$ cat config.mk
export PLATFORM = ihp-sg13g2
export DESIGN_NAME = sifive_insight_tl_d_arbiter
export DESIGN_NICKNAME = d
export VERILOG_FILES = /design/src/rtl/sifive_insight_tl_d_arbiter.sv
export SDC_FILE = /design/constraint.sdc
export NUM_CORES = 1
export LEC_CHECK = 0
export BUFFER_PORTS_ARGS = -buffer_cell sg13g2_buf_2
export CAP_MARGIN = 40
export CORE_MARGIN = 20
export CORE_UTILIZATION = 30
export DETAILED_ROUTE_END_ITERATION = 8
export GPL_ROUTABILITY_DRIVEN = 0
export PLACE_DENSITY = 0.66
export SETUP_SLACK_MARGIN = 0.15
export SLEW_MARGIN = 20
export SYNTH_ARGS = -nofsm -noshare
export SYNTH_HDL_FRONTEND = slang
export SYNTH_SLANG_ARGS = --single-unit
export TNS_END_PERCENT = 10
$ cat constraint.sdc
create_clock -name clock -period 1.7 [get_ports clock]
set_clock_uncertainty 0.2 [all_clocks]
set_input_delay 0.17 -clock clock [delete_from_list [all_inputs] [get_ports clock]]
set_output_delay 0.17 -clock clock [all_outputs]
set_load 0.03 [all_outputs]
$ cat src/rtl/sifive_insight_tl_d_arbiter.sv
// TileLink D-channel response merger.
//
// Handshake: a beat transfers on a source port when in_valid[i] & in_ready[i]
// are both high at the rising clock edge, and on the merged port when
// out_valid & out_ready are both high. A source that raises valid must hold
// it (and its fields) stable until the beat transfers. in_ready[i] is only
// ever high for the granted source and only when the sink is ready.
//
// Arbitration is round-robin at message boundaries. Multi-beat data messages
// lock the grant until their last beat, so bursts never interleave. busy
// mirrors the FSM state (high only in BURST).
module sifive_insight_tl_d_arbiter #(
  parameter int N_REQ    = 2,
  parameter int DATA_W   = 32,
  parameter int SRC_W    = 4,
  parameter int ECHO_W   = 2,
  parameter int SIZE_W   = 4,
  parameter int LG_BEAT  = 2,
  parameter int MAX_SIZE = 6
) (
  input  logic                     clock,
  input  logic                     reset_n,
  input  logic [N_REQ-1:0]         in_valid,
  output logic [N_REQ-1:0]         in_ready,
  input  logic [N_REQ*3-1:0]       in_opcode,
  input  logic [N_REQ*SIZE_W-1:0]  in_size,
  input  logic [N_REQ*SRC_W-1:0]   in_source,
  input  logic [N_REQ*DATA_W-1:0]  in_data,
  input  logic [N_REQ*ECHO_W-1:0]  in_echo,
  input  logic [N_REQ-1:0]         in_denied,
  input  logic [N_REQ-1:0]         in_corrupt,
  output logic                     out_valid,
  input  logic                     out_ready,
  output logic [2:0]               out_opcode,
  output logic [SIZE_W-1:0]        out_size,
  output logic [SRC_W-1:0]         out_source,
  output logic [DATA_W-1:0]        out_data,
  output logic [ECHO_W-1:0]        out_echo,
  output logic                     out_denied,
  output logic                     out_corrupt,
  output logic [N_REQ-1:0]         out_grant,
  output logic                     busy,
  output logic                     err_size
);

  localparam int IDX_W = (N_REQ > 1) ? $clog2(N_REQ) : 1;
  // Wide enough for 2^(MAX_SIZE-LG_BEAT)-1 remaining beats without wrapping.
  localparam int BL_W  = MAX_SIZE - LG_BEAT + 1;

  typedef enum logic {
    IDLE  = 1'b0,
    BURST = 1'b1
  } state_t;

  state_t           state_q, state_d;
  logic [IDX_W-1:0] rr_ptr_q, rr_ptr_d;
  logic [IDX_W-1:0] lock_idx_q, lock_idx_d;
  logic [BL_W-1:0]  beats_left_q, beats_left_d;
  logic [IDX_W-1:0] win_idx, sel_idx;
  logic             win_found, sel_act, fire, oversize;
  logic [BL_W-1:0]  msg_beats_m1;
  int               scan_j, size_i, eff_size;

  function automatic logic [IDX_W-1:0] next_idx(input logic [IDX_W-1:0] i);
    if (int'(i) == N_REQ - 1) return '0;
    return i + 1'b1;
  endfunction

  // Round-robin winner: first valid source scanning cyclically from rr_ptr.
  always_comb begin
    win_found = 1'b0;
    win_idx   = '0;
    scan_j    = 0;
    for (int k = 0; k < N_REQ; k++) begin
      scan_j = int'(rr_ptr_q) + k;
      if (scan_j >= N_REQ) scan_j = scan_j - N_REQ;
      if (!win_found && in_valid[scan_j]) begin
        win_found = 1'b1;
        win_idx   = IDX_W'(scan_j);
      end
    end
  end

  // Grant selection and field mux; everything is zero when nothing is selected.
  always_comb begin
    sel_idx     = (state_q == BURST) ? lock_idx_q : win_idx;
    sel_act     = reset_n & ((state_q == BURST) | win_found);
    out_grant   = '0;
    out_valid   = 1'b0;
    out_opcode  = '0;
    out_size    = '0;
    out_source  = '0;
    out_data    = '0;
    out_echo    = '0;
    out_denied  = 1'b0;
    out_corrupt = 1'b0;
    if (sel_act) begin
      out_grant[sel_idx] = 1'b1;
      out_valid   = in_valid[sel_idx];
      out_opcode  = in_opcode[int'(sel_idx)*3 +: 3];
      out_size    = in_size[int'(sel_idx)*SIZE_W +: SIZE_W];
      out_source  = in_source[int'(sel_idx)*SRC_W +: SRC_W];
      out_data    = in_data[int'(sel_idx)*DATA_W +: DATA_W];
      out_echo    = in_echo[int'(sel_idx)*ECHO_W +: ECHO_W];
      out_denied  = in_denied[sel_idx];
      out_corrupt = in_corrupt[sel_idx];
    end
  end

  assign in_ready = {N_REQ{out_ready}} & out_grant;
  assign fire     = out_valid & out_ready;
  assign busy     = (state_q == BURST);
  assign err_size = fire & (state_q == IDLE) & oversize;

  // Beat count of the message presented on the merged port (minus one).
  always_comb begin
    size_i       = int'(out_size);
    oversize     = (size_i > MAX_SIZE);
    eff_size     = oversize ? MAX_SIZE : size_i;
    msg_beats_m1 = '0;
    if ((out_opcode == 3'd1 || out_opcode == 3'd5) && eff_size > LG_BEAT)
      msg_beats_m1 = BL_W'((1 << (eff_size - LG_BEAT)) - 1);
  end

  // Next-state: advance rr_ptr after 1-beat messages, lock for bursts.
  always_comb begin
    state_d      = state_q;
    rr_ptr_d     = rr_ptr_q;
    lock_idx_d   = lock_idx_q;
    beats_left_d = beats_left_q;
    case (state_q)
      IDLE: begin
        if (fire) begin
          if (msg_beats_m1 == '0) begin
            rr_ptr_d = next_idx(win_idx);
          end else begin
            lock_idx_d   = win_idx;
            beats_left_d = msg_beats_m1;
            state_d      = BURST;
          end
        end
      end
      BURST: begin
        if (fire) begin
          beats_left_d = beats_left_q - 1'b1;
          if (beats_left_q == BL_W'(1)) begin
            state_d  = IDLE;
            rr_ptr_d = next_idx(lock_idx_q);
          end
        end
      end
      default: state_d = IDLE;
    endcase
  end

  // State registers; reset abandons any partial burst.
  always_ff @(posedge clock or negedge reset_n) begin
    if (!reset_n) begin
      state_q      <= IDLE;
      rr_ptr_q     <= '0;
      lock_idx_q   <= '0;
      beats_left_q <= '0;
    end else begin
      state_q      <= state_d;
      rr_ptr_q     <= rr_ptr_d;
      lock_idx_q   <= lock_idx_d;
      beats_left_q <= beats_left_d;
    end
  end

endmodule
; Word-level counts from Yosys, hierarchy flattened
; Cells that the tools add are included.
[op_classes]
addsub = 8
mul = 1
n_lt_le_gt_ge = 8
eq_ne = 8
shifts = 6
muxes = 58
n_bitwise = 8
reduce_logical = 9
[ops]
columns = operator, n
row1 = 32-bit 2-to-1 mux, 3
row2 = 32-bit by 3-bit < comparator with 1-bit output (second input constant), 2
row3 = 64-bit by 7-bit indexed part select with 32-bit output, 1
row4 = 1-bit 2-to-1 mux, 41
row5 = 1-bit by 32-bit << shifter with 5-bit output (first input constant), 1
row6 = 5-bit 2-to-1 mux, 4
row7 = 8-bit by 4-bit indexed part select with 4-bit output, 2
row8 = 4-bit 2-to-1 mux, 3
row9 = 5-bit case mux with 2 select lines, 1
row10 = 2-bit by 1-bit != test with 1-bit output (second input constant), 3
row11 = 3-bit AND reduction, 2
row12 = 6-bit by 4-bit indexed part select with 3-bit output, 1
row13 = 5-bit by 1-bit == test with 1-bit output (second input constant), 1
row14 = 5-bit zero test, 1
row15 = 4-bit by 2-bit subtractor with 5-bit output (second input constant), 1
row16 = 5-bit by 1-bit subtractor with 5-bit output (second input constant), 1
row17 = 5-bit by 2-bit subtractor with 5-bit output (second input constant), 1
row18 = 1-bit AND, 4
row19 = 4-bit by 2-bit > comparator with 1-bit output (second input constant), 1
row20 = 4-bit by 3-bit > comparator with 1-bit output (second input constant), 1
row21 = 2-bit 2-to-1 mux, 2
row22 = 2-bit != test (second input constant), 2
row23 = 1-bit case mux with 2 select lines, 2
row24 = 4-bit AND reduction, 1
row25 = other kinds (20), 24
[totals]
regBits = 8
input_bits = 99
output_inout_bits = 54
elab_cells = 110

; Depth between registers and ports, before layout
; Gate-level depths: netlist (run 1).
[depth]
depth_word = 26
depth_mapped = 9
mapped_depth_nobuf = 7

; Least setup slack after synthesis (run 1)
; Ideal clock, no wire load.
[synth_path]
kind = register to output
startpoint = reg state_q (netlist: busy)
endpoint = out err_size
t_arrival_ns = 1.585
required_ns = 1.330
slack_ns = -0.255
path_stages_with_launch = 8
path_cell_list = dfrbpq_1 > buf_8 > and2_1 > a21o_1 > nand2_1 > o21ai_1 > a21oi_1 > nor4_1
[synth_via]
word_cells_on_any_way = 13
[synth_lines]
columns = element, line
row1 = from (decl), 55  ; state_t state_q, state_d;
row2 = from (signal assigned), 164  ; state_q <= state_d;
row3 = 1-bit 2-to-1 mux or 1-bit OR (tied branches), "86, 87"
row4 = 8-bit by 4-bit indexed part select with 4-bit output or 1-bit AND (tied branches), "101, 87"
row5 = 4-bit 2-to-1 mux *, 97  ; if (sel_act) begin
row6 = via out_size[2], 35  ; output logic [SIZE_W-1:0] out_size,
row7 = 4-bit by 3-bit > comparator with 1-bit output *, 118  ; oversize = (size_i > MAX_SIZE);
row8 = 1-bit AND *, 113  ; assign err_size = fire & (state_q == IDLE) & oversize;
row9 = to (decl), 43  ; output logic err_size
; Mark *: on every way through the listed nets, which the timed path passes. The rest lies on a longest branch. The select of a mux whose other input is x is not followed.

; Final worst setup path (run 1)
[layout_path]
startpoint = reg rr_ptr_q
endpoint = out err_size
[layout_via]
elab_chain_cells = 16
word_cells_on_any_way = 31
[layout_rtl]
columns = element, line
row1 = from (decl), 56  ; logic [IDX_W-1:0] rr_ptr_q, rr_ptr_d;
row2 = from (signal assigned), 165  ; rr_ptr_q <= rr_ptr_d;
row3 = "parallel branches: the longest is 15 deep, another holds 1-bit by 2-bit subtractor with 3-bit output", --
row4 = 1-bit AND *, 113
; Every way passes the cells marked *. The select of a mux whose other input is x is not followed.

==> reports/qor_table.md, run 1 <==
| Stage | Quantity | Reported |
|:---|:---|:---|
| run status | Status | finished clean |
| synth | Most used flip-flop cell after synthesis | sg13g2_dfrbpq_1 |
| global routing | Aggregate global-route resource usage | 8.26% |
| synth | Top-count cell post-synth | sg13g2_inv_1 |
| synth | Gate Count Post-Synth | 224 |
| layout | Layout cell share with drive strength beyond 1 | 43.9% |
| timing | Total Neg Setup Slack | 0 ns |
| floorplanning | Die footprint | 16500 sq um |
| synth | Cell types with the highest counts after synthesis | sg13g2_inv_1, sg13g2_a22oi_1, sg13g2_o21ai_1 |
| clock tree | CTS buffer count | 3 |
| route | Sum of Metal3 wire segment lengths after detailed routing | 4690 microns |
| route | Total via count after detailed routing | 2202 |
| route | Metal4 WL post-DR | 128 microns |
| timing | Number of max-fanout violations in the final report | 0 |
| worst setup path | Destination of the worst register-to-register timing path | lock_idx_q |
| worst setup path | Type of element capturing the critical path | output port |
| worst setup path | Crit path max-delay cell type | sg13g2_dfrbpq_2 |
| clock tree | Clock-pin slew on the worst setup and hold paths | 0.03 ns |
| route | WL final | 10600 microns |
| clock tree | CTS sink cnt | 8 |
| pwr | Pwr Total | 0.877 mW |
| worst setup path | CP startpoint kind | flop |
| timing | Post-route minimum period | 1.61 ns |
| synth | Count of distinct cell types in the synthesized netlist | 28 |
| synth | Yosys top cell area share | 21.8% |
| hold path | Startpoint of the most critical hold path | in_valid[1] |
| timing | Maximum clock frequency | 622 MHz |
| global routing | Number of antenna violations at the first check in global routing | 0 |
| global routing | Maximum number of pins on one net before global-route repair | 9 |
| timing | Worst-margin pin slew | 0.241 ns |
| clock tree | Clock Root Buffer | sg13g2_buf_4 |
| pwr | Leak | 216 nW |
| hold path | Cells on Worst Hold Path | 3 |
| route | Post-route ant nets | 0 |
| clock tree | CTS tree | built |
| worst setup path | Reg-to-reg slack, setup | 0.17 ns |
| layout | Number of fill cells in the layout | 442 |
| floorplanning | Row count | 22 |
| pwr | Worst voltage drop across the vdd grid | 3.22 mV |
| global routing | Wire length of the first global-routing pass | 14900 microns |
| global routing | Via count of the first global-routing pass | 2200 |
| clock tree | Hold-fix buffers at CTS | 0 |
| route | Detail-routed net length per standard cell | 25.4 microns |
| layout | Final net count | 515 |
| worst setup path | Number of cells on the worst reg-to-reg path | 7 |
| timing | Final hold viol count | 0 |
| synth | Cell taking the most area after synthesis | sg13g2_a22oi_1 |
| worst setup path | Worst EP arrival | 1.24 ns |
| placed design | Post-detailed-placement cell area | 3880 sq um |
| timing | Unrepaired setup endpoints after global routing | true |
| route | Metal2 routed wirelength after detailed routing | 5740 microns |
| synth | Per-instance average area after synthesis | 10.4 sq um |
| placed design | Final HPWL DP | 9000 microns |
| route | First drt pass iteration count | 4 |
| job | Count of max-cap constraint violations | 0 |
| layout | Relative area change from synthesis to final layout | 85.6% |
| floorplanning | Core area | 7300 sq um |
| timing | Final setup vio count | 0 |
| timing | Final max-slew violation count | 0 |
| clock tree | Clock tree buffer depth | 2 |
| synth | Net count after synthesis | 323 |
| floorplanning | Die W | 128 microns |
| route | Post-DR vias/cell | 5.31 |
| hold path | Worst Hold Class | input pin to flop |
| worst setup path | Worst-path maximum fanout | 4 |
| worst setup path | Startpoint of the worst register-to-register path | rr_ptr_q |
| worst setup path | Slowest Stage Delay on Critical Path | 0.20 ns |
| clock tree | Worst-Skew Late Latency | 0.17 ns |
| timing | Relative slew margins | 90.4% |
| worst setup path | WS Path Type | flop to output port |
| global routing | Total overflow reported by the global router | 0 |
| worst setup path | Cells along the critical path | nand2b_1 -> a21o_1 -> nand2_2 -> o21ai_1 -> a221oi_1 -> nor4_2 -> buf_2 |
| route | Detailed router's first-iteration violation count | 90 |
| floorplanning | Number of top-level design ports | 153 |
| clock tree | H-tree lvl count | 1 |
| synth | Synth Register Bits | 8 |
| synth | Synth warn | 1 |
| route | Number of DRC violations after detailed routing | 0 |
| hold path | End of the worst hold path | lock_idx_q |
| floorplanning | Tap cell count | 0 |
| layout | Util after Layout | 59.5% |
| placed design | Count of input and output buffers | 152 |
| timing | Final worst path period share | 94.5% |
| synth | Biggest area contributors in the synthesized netlist | sg13g2_a22oi_1, sg13g2_dfrbpq_1, sg13g2_inv_1 |
| worst setup path | Worst path required time | 1.33 ns |
| synth | Summed instance area of the synthesized netlist | 2340 sq um |
| floorplanning | Vertical extent of the die | 128 microns |
| floorplanning | Initial cell density of the core | 32.0% |
| pwr | Power density of the placed cells | 202 nW/um^2 |
| synth | Sequential element share of the synthesized area | 16.8% |
| layout | Diodes inserted | 0 |
| layout | Final non-filler cell area | 4340 sq um |
final cells by class:
| type | count | area, sq um | share of cell area [%] |
|---|---|---|---|
| multi-input combinational | 148 | 1560 | 35.9 |
| clock buffer | 4 | 50.8 | 1.17 |
| sequential | 8 | 397 | 9.15 |
| inverter | 54 | 299 | 6.89 |
| timing repair buffer | 201 | 2040 | 46.9 |
state kept, by name (all words and copies together) (netlist names):
signal and cells:
beats_left_q 5, busy 1, lock_idx_q 1, rr_ptr_q 1
critical path, delay by kind of cell (launching register included):
family,cells,cell delay [ns]
flops,1,0.20
simple gates,3,0.32
buf+inv,1,0.15
compound gates,3,0.41
kinds of logic after synthesis:
| kind of cell | Yosys count | share of synthesized area [%] |
|---|---|---|
| buffers and inverters | 68 | 17.7 |
| multiplexers | 1 | 0.776 |
| AND/OR/NAND/NOR | 54 | 22.0 |
| AO/OA/AOI/OAI | 93 | 42.8 |
| flip-flops | 8 | 16.8 |
per-layer routing:
layer | track usage [%] | up-vias | share of wire [%]
Metal2 | 20.4 | 984 | 54
Metal5 | 0 | - | 0
Metal1 | - | 1183 | -
Metal3 | 13.5 | 35 | 44
Metal4 | 0 | 0 | 1.2
power breakdown:
group	internal, mW	total [mW]	switching [mW]
Sequential	0.285	0.311	0.0265
Combinational	0.213	0.450	0.237
Clock	0.0711	0.115	0.0441
Total	0.569	0.877	0.308
repair_timing:
item                                    CTS  global route
setup buffers                            10             7
endpoints found under the setup margin   47            52
pin swaps                                 7            10
gates resized for setup                  20            22
worst max-delay path by stage:
stage                           start      endpoint  depth (start not counted)
after floorplan                  busy      err_size                          7
after global placement    in_valid[1]  out_data[12]                         10
after global routing             busy      err_size                          7
final                        rr_ptr_q      err_size                          7
after detailed placement  in_valid[1]  out_data[10]                         10
after CTS                    rr_ptr_q      err_size                          7
layout by cell type, fill, tap and decap left out, drive strengths merged:
| cell | count |
|---|---|
| nor2b | 8 |
| nand3 | 3 |
| nand2b | 3 |
| inv | 54 |
| or2 | 4 |
| dfrbpq | 8 |
| a21oi | 8 |
| a221oi | 8 |
| and3 | 2 |
| nand3b | 2 |
| and4 | 1 |
| buf | 205 |
| a21o | 7 |
| nor4 | 3 |
| o21ai | 23 |
| a22oi | 47 |
| nand2 | 7 |
| or4 | 2 |
| nor3 | 4 |
| and2 | 7 |
| or3 | 1 |
| mux2 | 1 |
| nor2 | 7 |
metrics by stage:
stage	hold WS, ns	instances	worst slack (ns)
2_1_floorplan	0.0670	224	-0.00756
3_5_place_dp	0.131	394	0.0986
3_3_place_gp	0.122	394	0.108
5_1_grt	0.138	415	0.00764
4_1_cts	0.113	408	0.127
6_report	0.117	415	0.0931
Power figures use the tool's default switching activity.
==> run 2: changes to the inputs <==
--- a/config.mk
+++ b/config.mk
@@ -15,3 +15,2 @@
 export SETUP_SLACK_MARGIN = 0.15
-export SLEW_MARGIN = 20
 export SYNTH_ARGS = -nofsm -noshare
--- a/constraint.sdc
+++ b/constraint.sdc
@@ -4,2 +4,2 @@
 set_output_delay 0.17 -clock clock [all_outputs]
-set_load 0.03 [all_outputs]
+set_load 0.05 [all_outputs]
==> reports/qor_table.md, run 2 (same netlist as run 1, synthesis figures left out) <==
| Stage | Quantity | Reported | Delta |
|:---|:---|:---|:---|
| timing | Worst-margin pin slew | 0.265 ns | was 0.241 ns |
| timing | Final setup vio count | 0 | unchanged |
| clock tree | CTS tree | built | unchanged |
| layout | Number of flip-flops in the largest register | 5 | unchanged |
| global routing | Total overflow reported by the global router | 0 | unchanged |
| route | WL final | 10700 microns | was 10600 microns |
| layout | Util after Layout | 58.6% | was 59.5% |
| timing | Post-route minimum period | 1.62 ns | was 1.61 ns |
| layout | Register containing the most flip-flops in the final layout | beats_left_q | unchanged |
| worst setup path | Worst path required time | 1.33 ns | about the same |
| route | First drt pass iteration count | 4 | unchanged |
| timing | Number of max-fanout violations in the final report | 0 | unchanged |
| timing | Relative slew margins | 89.4% | was 90.4% |
| layout | Diodes inserted | 0 | unchanged |
| worst setup path | Worst EP arrival | 1.25 ns | was 1.24 ns |
| clock tree | Hold-fix buffers at CTS | 0 | unchanged |
| route | Number of DRC violations after detailed routing | 0 | unchanged |
| clock tree | CTS buffer count | 3 | unchanged |
| worst setup path | CP startpoint kind | flop | unchanged |
| job | Count of max-cap constraint violations | 0 | unchanged |
| route | Detailed router's first-iteration violation count | 111 | was 90 |
| timing | Final max-slew violation count | 0 | unchanged |
| floorplanning | Die footprint | 16500 sq um | unchanged |
| worst setup path | Slowest Stage Delay on Critical Path | 0.20 ns | about the same |
| timing | Post-layout worst setup margin | 0.0798 ns | was 0.0931 ns |
| global routing | Wire length of the first global-routing pass | 14800 microns | was 14900 microns |
| global routing | Maximum number of pins on one net before global-route repair | 9 | unchanged |
| clock tree | Clock Root Buffer | sg13g2_buf_4 | unchanged |
| worst setup path | Crit path max-delay cell type | sg13g2_dfrbpq_2 | unchanged |
| worst setup path | Cells along the critical path | nand2b_1 -> a21o_2 -> nand2_2 -> o21ai_1 -> buf_2 -> a221oi_1 -> nor4_2 -> buf_8 | was nand2b_1 -> a21o_1 -> nand2_2 -> o21ai_1 -> a221oi_1 -> nor4_2 -> buf_2 |
| layout | Number of fill cells in the layout | 452 | was 442 |
| route | Post-DR vias/cell | 5.41 | was 5.31 |
| timing | Total Neg Setup Slack | 0 ns | unchanged |
| worst setup path | WS Path Type | flop to output port | unchanged |
| timing | Final worst path period share | 95.3% | was 94.5% |
| layout | Final net count | 511 | was 515 |
| route | Detail-routed net length per standard cell | 26.0 microns | was 25.4 microns |
| layout | Most common cell after layout, fill and taps aside | sg13g2_buf_2 | unchanged |
| placed design | Count of input and output buffers | 152 | unchanged |
| pwr | Worst voltage drop across the vdd grid | 1.35 mV | was 3.22 mV |
| clock tree | H-tree lvl count | 1 | unchanged |
| route | Total via count after detailed routing | 2224 | was 2202 |
| run status | Status | finished clean | unchanged |
| floorplanning | Tap cell count | 0 | unchanged |
| clock tree | Clock tree buffer depth | 2 | unchanged |
| global routing | Number of antenna violations at the first check in global routing | 0 | unchanged |
| global routing | Aggregate global-route resource usage | 8.13% | was 8.26% |
| worst setup path | Type of element capturing the critical path | output port | unchanged |
| placed design | Final HPWL DP | 9150 microns | was 9000 microns |
| floorplanning | Core area | 7300 sq um | unchanged |
| pwr | Pwr Total | 0.938 mW | was 0.877 mW |
| layout | Most frequent cells in the layout | sg13g2_buf_2, sg13g2_inv_1, sg13g2_a22oi_1 | unchanged |
| clock tree | CTS sink cnt | 8 | unchanged |
| floorplanning | Row count | 22 | unchanged |
| floorplanning | Number of top-level design ports | 153 | unchanged |
| timing | Unrepaired setup endpoints after global routing | true | unchanged |
| floorplanning | Vertical extent of the die | 128 microns | unchanged |
| layout | Relative area change from synthesis to final layout | 83.0% | was 85.6% |
| route | Post-route ant nets | 0 | unchanged |
| placed design | Placement Setup Slack | 0.0230 ns | was 0.0986 ns |
| pwr | Power density of the placed cells | 219 nW/um^2 | was 202 nW/um^2 |
| worst setup path | Worst-path maximum fanout | 4 | unchanged |
| clock tree | Worst-Skew Late Latency | 0.17 ns | about the same |
| clock tree | Clock-pin slew on the worst setup and hold paths | 0.03 ns | about the same |
| timing | Maximum clock frequency | 617 MHz | was 622 MHz |
| timing | Final hold viol count | 0 | unchanged |
| global routing | Via count of the first global-routing pass | 2176 | was 2200 |
| floorplanning | Die W | 128 microns | unchanged |
| layout | Layout cell share with drive strength beyond 1 | 46.5% | was 43.9% |
| floorplanning | Initial cell density of the core | 32.0% | unchanged |
| hold path | Worst Hold Class | input pin to flop | unchanged |
| pwr | Leak | 217 nW | was 216 nW |
-- run 2: worst max-delay path: cells and delay by family, from the launching register on --
family / cells / cell delay (ns)
simple gates: 3 / 0.33
flops: 1 / 0.20
buf+inv: 2 / 0.25
compound gates: 3 / 0.30
-- run 2: cell type report --
cell class                 count  area (sq um)  area share (%)
timing repair buffer         197          1970            46.0
multi-input combinational    148          1560            36.5
sequential                     8           397            9.28
inverter                      54           303            7.07
clock buffer                   4          50.8            1.19
-- run 2: timing repair --
item                       CTS  global route
setup buffers               10             5
setup endpoints to repair   52            55
pin swaps                    8             7
gates resized for setup     22            19
-- run 2: per-layer routing --
layer / wire (microns) / up-vias / GRT usage [%]
Metal1: - / 1169 / -
Metal2: 5730 / 992 / 20.7
Metal3: 4700 / 63 / 12.7
Metal4: 260 / 0 / 0
Metal5: 0 / - / 0
-- run 2: per-stage QoR --
step           cells  hold slack, ns  cell area (sq um)
2_1_floorplan    224          0.0670               2370
3_3_place_gp     392           0.120               3920
3_5_place_dp     392           0.123               3920
4_1_cts          406           0.124               4140
5_1_grt          411           0.142               4280
6_report         411           0.122               4280
-- run 2: power breakdown --
group	internal, mW	switching (mW)
clock network	0.0711	0.0439
registers	0.285	0.0251
logic	0.217	0.296
total	0.573	0.365
-- run 2: final timing paths --
| check | from | to | slack (ns) | depth (start not counted) |
|---|---|---|---|---|
| max in group asynchronous | reset_n | beats_left_q[4] | 1.02 | 2 |
| setup / recovery | rr_ptr_q | err_size | 0.08 | 8 |
| min in group asynchronous | reset_n | beats_left_q[0] | 0.26 | 2 |
| setup reg to reg | busy | lock_idx_q | 0.20 | 7 |
| hold / removal | in_valid[1] | lock_idx_q | 0.12 | 3 |
| hold reg to reg | beats_left_q[4] | beats_left_q[4] | 0.13 | 2 |
